## src/rtl/fpu_mul_issue_ctrl_if.sv

```systemverilog
// Upstream operand and downstream result handshakes of the FP32 multiplier issue stage.
// The master drives operands and result-ready; the slave is the issue controller.
interface fpu_mul_issue_ctrl_if;
    logic        In_valid;
    logic        In_ready;
    logic [31:0] Op_a;
    logic [31:0] Op_b;
    logic [1:0]  R_mode_in;
    logic        Out_valid;
    logic        Out_ready;
    logic [31:0] Result;
    logic [4:0]  Flags;

    modport master (
        output In_valid, Op_a, Op_b, R_mode_in, Out_ready,
        input  In_ready, Out_valid, Result, Flags
    );

    modport slave (
        input  In_valid, Op_a, Op_b, R_mode_in, Out_ready,
        output In_ready, Out_valid, Result, Flags
    );
endinterface

```

## src/rtl/fpu_mul_issue_ctrl.sv

```systemverilog
// Issue/capture sequencer around a combinational FP32 multiplier: holds unpacked operands
// for MUL_LATENCY cycles, captures the product and flags, and keeps sticky status flags.
module fpu_mul_issue_ctrl #(
    parameter int unsigned MUL_LATENCY = 1
) (
    input  logic                       CLK,
    input  logic                       RST,
    fpu_mul_issue_ctrl_if.slave        bus,
    output logic                       Sx,
    output logic                       Sy,
    output logic [7:0]                 Ex,
    output logic [7:0]                 Ey,
    output logic [22:0]                Mx,
    output logic [22:0]                My,
    output logic [1:0]                 R_mode,
    output logic [1:0]                 Mul_enable,
    input  logic                       Sz,
    input  logic [7:0]                 Ez,
    input  logic [22:0]                Mz,
    input  logic [4:0]                 Flags_in,
    output logic [3:0]                 Flags_sticky,
    input  logic                       Flags_clear
);
    typedef enum logic [1:0] {StIdle, StBusy, StDone} state_e;

    localparam logic [3:0] CntLoad = 4'(MUL_LATENCY - 1);

    state_e      state_q, state_d;
    logic [3:0]  cnt_q, cnt_d;
    logic [31:0] op_a_q, op_a_d;
    logic [31:0] op_b_q, op_b_d;
    logic [1:0]  rmode_q, rmode_d;
    logic [31:0] result_q, result_d;
    logic [4:0]  flags_q, flags_d;
    logic [3:0]  sticky_q, sticky_d;
    logic        out_valid_q, out_valid_d;

    always_ff @(posedge CLK or negedge RST) begin
        if (!RST) begin
            state_q     <= StIdle;
            cnt_q       <= '0;
            op_a_q      <= '0;
            op_b_q      <= '0;
            rmode_q     <= '0;
            result_q    <= '0;
            flags_q     <= '0;
            sticky_q    <= '0;
            out_valid_q <= 1'b0;
        end else begin
            state_q     <= state_d;
            cnt_q       <= cnt_d;
            op_a_q      <= op_a_d;
            op_b_q      <= op_b_d;
            rmode_q     <= rmode_d;
            result_q    <= result_d;
            flags_q     <= flags_d;
            sticky_q    <= sticky_d;
            out_valid_q <= out_valid_d;
        end
    end

    always_comb begin
        state_d     = state_q;
        cnt_d       = cnt_q;
        op_a_d      = op_a_q;
        op_b_d      = op_b_q;
        rmode_d     = rmode_q;
        result_d    = result_q;
        flags_d     = flags_q;
        out_valid_d = out_valid_q;
        // Clear takes effect first so a same-cycle capture still records its own flags.
        sticky_d    = Flags_clear ? 4'b0000 : sticky_q;

        unique case (state_q)
            StIdle: begin
                if (bus.In_valid) begin
                    op_a_d  = bus.Op_a;
                    op_b_d  = bus.Op_b;
                    rmode_d = bus.R_mode_in;
                    cnt_d   = CntLoad;
                    state_d = StBusy;
                end
            end
            StBusy: begin
                if (cnt_q == 4'd0) begin
                    result_d    = {Sz, Ez, Mz};
                    flags_d     = Flags_in;
                    sticky_d    = sticky_d | Flags_in[4:1];
                    out_valid_d = 1'b1;
                    state_d     = StDone;
                end else begin
                    cnt_d = cnt_q - 4'd1;
                end
            end
            StDone: begin
                if (out_valid_q && bus.Out_ready) begin
                    out_valid_d = 1'b0;
                    state_d     = StIdle;
                end
            end
            default: state_d = StIdle;
        endcase
    end

    assign bus.In_ready  = (state_q == StIdle);
    assign bus.Out_valid = out_valid_q;
    assign bus.Result    = result_q;
    assign bus.Flags     = flags_q;
    assign Mul_enable    = (state_q == StBusy) ? 2'b11 : 2'b00;
    assign Flags_sticky  = sticky_q;

    assign Sx     = op_a_q[31];
    assign Ex     = op_a_q[30:23];
    assign Mx     = op_a_q[22:0];
    assign Sy     = op_b_q[31];
    assign Ey     = op_b_q[30:23];
    assign My     = op_b_q[22:0];
    assign R_mode = rmode_q;
endmodule

```

## src/flat_wrapper.sv

```systemverilog
// flat-port wrapper written by rule: the top's interface ports become plain ports
module fpu_mul_issue_ctrl_flat 
#(
    parameter int unsigned MUL_LATENCY = 1
)
  (CLK, RST, Sx, Sy, Ex, Ey, Mx, My, R_mode, Mul_enable, Sz, Ez, Mz, Flags_in, Flags_sticky, Flags_clear, bus_In_valid, bus_Op_a, bus_Op_b, bus_R_mode_in, bus_Out_ready, bus_In_ready, bus_Out_valid, bus_Result, bus_Flags);
  fpu_mul_issue_ctrl_if bus_i ();
  input  logic CLK;
  input  logic RST;
  output logic Sx;
  output logic Sy;
  output logic [7:0] Ex;
  output logic [7:0] Ey;
  output logic [22:0] Mx;
  output logic [22:0] My;
  output logic [1:0] R_mode;
  output logic [1:0] Mul_enable;
  input  logic Sz;
  input  logic [7:0] Ez;
  input  logic [22:0] Mz;
  input  logic [4:0] Flags_in;
  output logic [3:0] Flags_sticky;
  input  logic Flags_clear;
  input wire logic [$bits(bus_i.In_valid)-1:0] bus_In_valid;
  input wire logic [$bits(bus_i.Op_a)-1:0] bus_Op_a;
  input wire logic [$bits(bus_i.Op_b)-1:0] bus_Op_b;
  input wire logic [$bits(bus_i.R_mode_in)-1:0] bus_R_mode_in;
  input wire logic [$bits(bus_i.Out_ready)-1:0] bus_Out_ready;
  output wire logic [$bits(bus_i.In_ready)-1:0] bus_In_ready;
  output wire logic [$bits(bus_i.Out_valid)-1:0] bus_Out_valid;
  output wire logic [$bits(bus_i.Result)-1:0] bus_Result;
  output wire logic [$bits(bus_i.Flags)-1:0] bus_Flags;
  assign bus_i.In_valid = bus_In_valid;
  assign bus_i.Op_a = bus_Op_a;
  assign bus_i.Op_b = bus_Op_b;
  assign bus_i.R_mode_in = bus_R_mode_in;
  assign bus_i.Out_ready = bus_Out_ready;
  assign bus_In_ready = bus_i.In_ready;
  assign bus_Out_valid = bus_i.Out_valid;
  assign bus_Result = bus_i.Result;
  assign bus_Flags = bus_i.Flags;
  fpu_mul_issue_ctrl #(.MUL_LATENCY(MUL_LATENCY)) u_core (.CLK(CLK), .RST(RST), .bus(bus_i), .Sx(Sx), .Sy(Sy), .Ex(Ex), .Ey(Ey), .Mx(Mx), .My(My), .R_mode(R_mode), .Mul_enable(Mul_enable), .Sz(Sz), .Ez(Ez), .Mz(Mz), .Flags_in(Flags_in), .Flags_sticky(Flags_sticky), .Flags_clear(Flags_clear));
endmodule
```

## config.mk

```make
export PLATFORM = asap7
export DESIGN_NAME = fpu_mul_issue_ctrl_flat
export DESIGN_NICKNAME = d
export VERILOG_FILES = /design/src/rtl/fpu_mul_issue_ctrl_if.sv /design/src/rtl/fpu_mul_issue_ctrl.sv /design/src/flat_wrapper.sv
export SDC_FILE = /design/constraint.sdc
export NUM_CORES = 1
export LEC_CHECK = 0
export ABC_CLOCK_PERIOD_IN_PS = 250
export BUFFER_PORTS_ARGS = -buffer_cell BUFx2_ASAP7_75t_R
export CAP_MARGIN = 20
export CORE_MARGIN = 3
export CORE_UTILIZATION = 55
export CORNER = BC
export DETAILED_ROUTE_END_ITERATION = 7
export PLACE_DENSITY = 0.87
export REMOVE_ABC_BUFFERS = 1
export SLEW_MARGIN = 10
export SYNTH_ARGS = -nofsm -noshare
export SYNTH_HDL_FRONTEND = slang
export SYNTH_SLANG_ARGS = --single-unit
export TNS_END_PERCENT = 5
```

## constraint.sdc

```tcl
# times in ps, capacitances in fF
create_clock -name CLK -period 250 [get_ports CLK]
set_input_delay 62.5 -clock CLK [delete_from_list [all_inputs] [get_ports CLK]]
set_output_delay 62.5 -clock CLK [all_outputs]
set_load 10 [all_outputs]
```

==> impl_metrics.yaml <==
clock_network:
  cts_tree: "done"
  post_cts_resize_count: 0
  clockRootBuffer: "BUFx4"
  h-tree-depth: 4
  cts_buffers: 17
  path_clk_slew_ps: 10
  clock_sinks: 114
  clk_latency_ps: 61
  ctsHoldBuffers: 0
  postCtsSetupBuffers: 3
  max-clock-path-buffers: 2
critical_path:
  worstSetupPathType: "flip-flop to output port"
  crit_family: "buffers and inverters"
  path_common_cell: "INVx1"
  critPathMaxFanout: 3
  arrival_ps: 172
  end_kind: "output port"
  max_stage_delay_ps: 43
  crit_required_ps: 188
  path_cells: "INVx1 -> NAND2x1 -> INVx1 -> BUFx2"
  rr_startpoint: "u_core.state_q[0]"
  r2r_slack_ps: 35
  slowest_stage: "DFFASRHQNx1"
  start_kind: "flip-flop"
  worstReg2RegEnd: "u_core.op_b_q[6]"
  path_buf_inv: 3
  worst_r2r_path_depth: 5
placement:
  gp_congestion: 0.5609
  hpwl_mm: 1.749
  numPortBuffers: 218
  dpl.cell_count: 893
sta:
  max_freq_ghz: 4.264
  report.final.slew_viol_count: 0
  setup_viol: 0
  period_share_pct: 93.80
  fin_skew_ps: 3.793
  finalHoldViolCount: 0
  tightestPinTransition_ps: 139.9
  tns_ps: 0
  min_period_ps: 234.5
  slew_headroom_pct: 56.27
  rsz0062_at_grt: "no"
detailed_routing:
  postRouteAntennaNets: 0
  vias_per_cell: 6.383
  drc: 0
  routedWlPerCell_um: 2.376
  dr.pass1.iters: 4
  wl_mm: 2.207
  vias: 5930
  drt_iter0_drc: 204
synth:
  ys_seq_elements: 114
  netlist_area_sq_um: 73.67
  synth-warning-count: 1
  avgSynthCellArea_sq_um: 0.1468
  seq_area_frac_synth_pct: 58.66
  synth_cell_types: 25
  syn-instance-count: 502
power:
  leakagePower_nw: 47.54
  ir_worst_vdd_v: 0.01551
  power_density_nw_per_um2: 46130
cells_and_area:
  num-fill-cells: 537
  stdcell_count: 929
  drive_gt1_share_pct: 42.15
  multi_input_area_sq_um: 22.22
  n_antenna_cell: 0
  seqCellArea_sq_um: 43.22
  utilization_pct: 79.21
  areaGrowthSynthToFinish_pct: 36.89
  final_nets: 942
grt:
  globalRoute.totalOverflow: 0
  grt_pass1_wl_mm: 3.205
  first_global_vias: 5670
  grt_use_total_pct: 8.484
  grt_max_degree: 69
floorplan:
  rows: 41
  coreArea_sq_um: 127.3
  start_util_pct: 57.86
  die_y_um: 17.57
  fp.dieW_um: 17.57
  io_pins: 219
  die_area_sq_um: 308.8
status:
  status: "complete, no violations"
job:
  maxCapViolCount: 0
min_path:
  min_from: "Flags_clear"
  holdPathStages: 2
  min_path_type: "input pin to flip-flop"
  hold_end: "u_core.Flags_sticky[0]"
layout make-up:
| class | count | area share (%) |
|---|---|---|
| flip-flops and latches | 114 | 42.85 |
| tie cells | 114 | 4.944 |
| well taps | 82 | 2.371 |
| clock buffers | 26 | 4.988 |
| clock inverters | 6 | 0.4482 |
| multi-input cells | 238 | 22.03 |
| inverters | 116 | 5.074 |
| repair buffers | 233 | 17.29 |
worst max path at each step:
stage                                 start                    end  slack (ps)  cells past startpoint
after floorplan           u_core.state_q[1]        u_core.cnt_q[2]        -126                      3
after global placement    u_core.state_q[1]          Mul_enable[1]          57                      3
after detailed placement  u_core.state_q[1]  u_core.bus.Result[22]          57                      4
after CTS                 u_core.state_q[0]          Mul_enable[1]           3                      4
after global routing      u_core.state_q[0]          Mul_enable[0]           9                      4
final                     u_core.state_q[0]          Mul_enable[0]          15                      4
logic make-up after synthesis:
kind of cell,share of synthesized area (%)
AO/OA/AOI/OAI,14.53
buffers and inverters,11.12
flip-flops,58.66
other,0.05937
AND/OR/NAND/NOR,15.63
report_power, final:
part | internal, W | switching [W] | total [W]
Combinational | 0.000761 | 0.00181 | 0.00257
Clock | 0.000568 | 0.000289 | 0.000857
Sequential | 0.00112 | 0.000104 | 0.00123
Total | 0.00245 | 0.00220 | 0.00465
worst reg2reg max path: stages, from the launching register on:
cell and delay, ps:
DFFASRHQNx1 43, BUFx3 18, BUFx3 18, AND3x4 41
AND2x2 67, AO21x1 12
registers in the layout, summed over array words and instances, names as in the netlist:
signal and cells:
u_core.bus.Out_valid 1, u_core.op_b_q 32, u_core.op_a_q 32, u_core.bus.Flags 5, u_core.state_q 2, u_core.Flags_sticky 4
u_core.R_mode 2, u_core.cnt_q 4, u_core.bus.Result 32
synth_stat cells (all sizes together):
| cell type | instances | area [sq um] |
|---|---|---|
| AND3 | 4 | 0.4666 |
| AND4 | 40 | 4.082 |
| OR2 | 2 | 0.1750 |
| TIEHI | 1 | 0.04374 |
| INV | 116 | 5.118 |
| OAI22 | 2 | 0.2916 |
| OR3 | 1 | 0.08748 |
| OA211 | 1 | 0.1166 |
| OR5 | 1 | 0.1312 |
| AO21 | 106 | 9.506 |
| NAND2 | 3 | 0.2624 |
| NAND3 | 1 | 0.1604 |
| OR4 | 2 | 0.2041 |
| BUF | 33 | 3.076 |
| OAI21 | 4 | 0.4666 |
| DFFASRHQN | 114 | 43.22 |
| OA21 | 2 | 0.2041 |
| AOI21 | 1 | 0.1166 |
| AND2 | 68 | 5.949 |
per-layer routing:
metal	share of wire [%]	vias to the layer above	global-route usage (%)	wire, um
M7	0	-	0	0
M6	0.14	0	0	3
M5	7.9	2	4.517	174
M4	24	105	9.012	539
M3	38	606	13.52	841
M2	29	3088	15.82	648
M1	-	2129	-	-
metrics by stage:
step | hold WS [ps] | power [W] | setup slack (ps) | instance area [sq um]
floorplan | 37.00 | 0.003200 | -125.9 | 75.54
global placement | 38.29 | 0.003771 | 57.42 | 95.02
detailed placement | 38.61 | 0.003795 | 56.84 | 95.02
CTS | 7.195 | 0.004666 | 2.902 | 100.8
global route | 5.731 | 0.004775 | 9.350 | 100.9
finish | 8.852 | 0.004652 | 15.49 | 100.9
layout by cell type (no fill, tap or decap), types with 4 or more instances in the layout:
cell / count
BUFx2: 220
INVx1: 115
DFFASRHQNx1: 114
TIEHIx1: 114
AO21x1: 90
AND2x2: 68
AND4x1: 40
AO21x2: 16
BUFx10: 16
BUFx3: 11
BUFx12: 5
INVx3: 5
OAI21x1: 4
BUFx6f: 4
No activity file was read; power rests on OpenSTA's default activity.
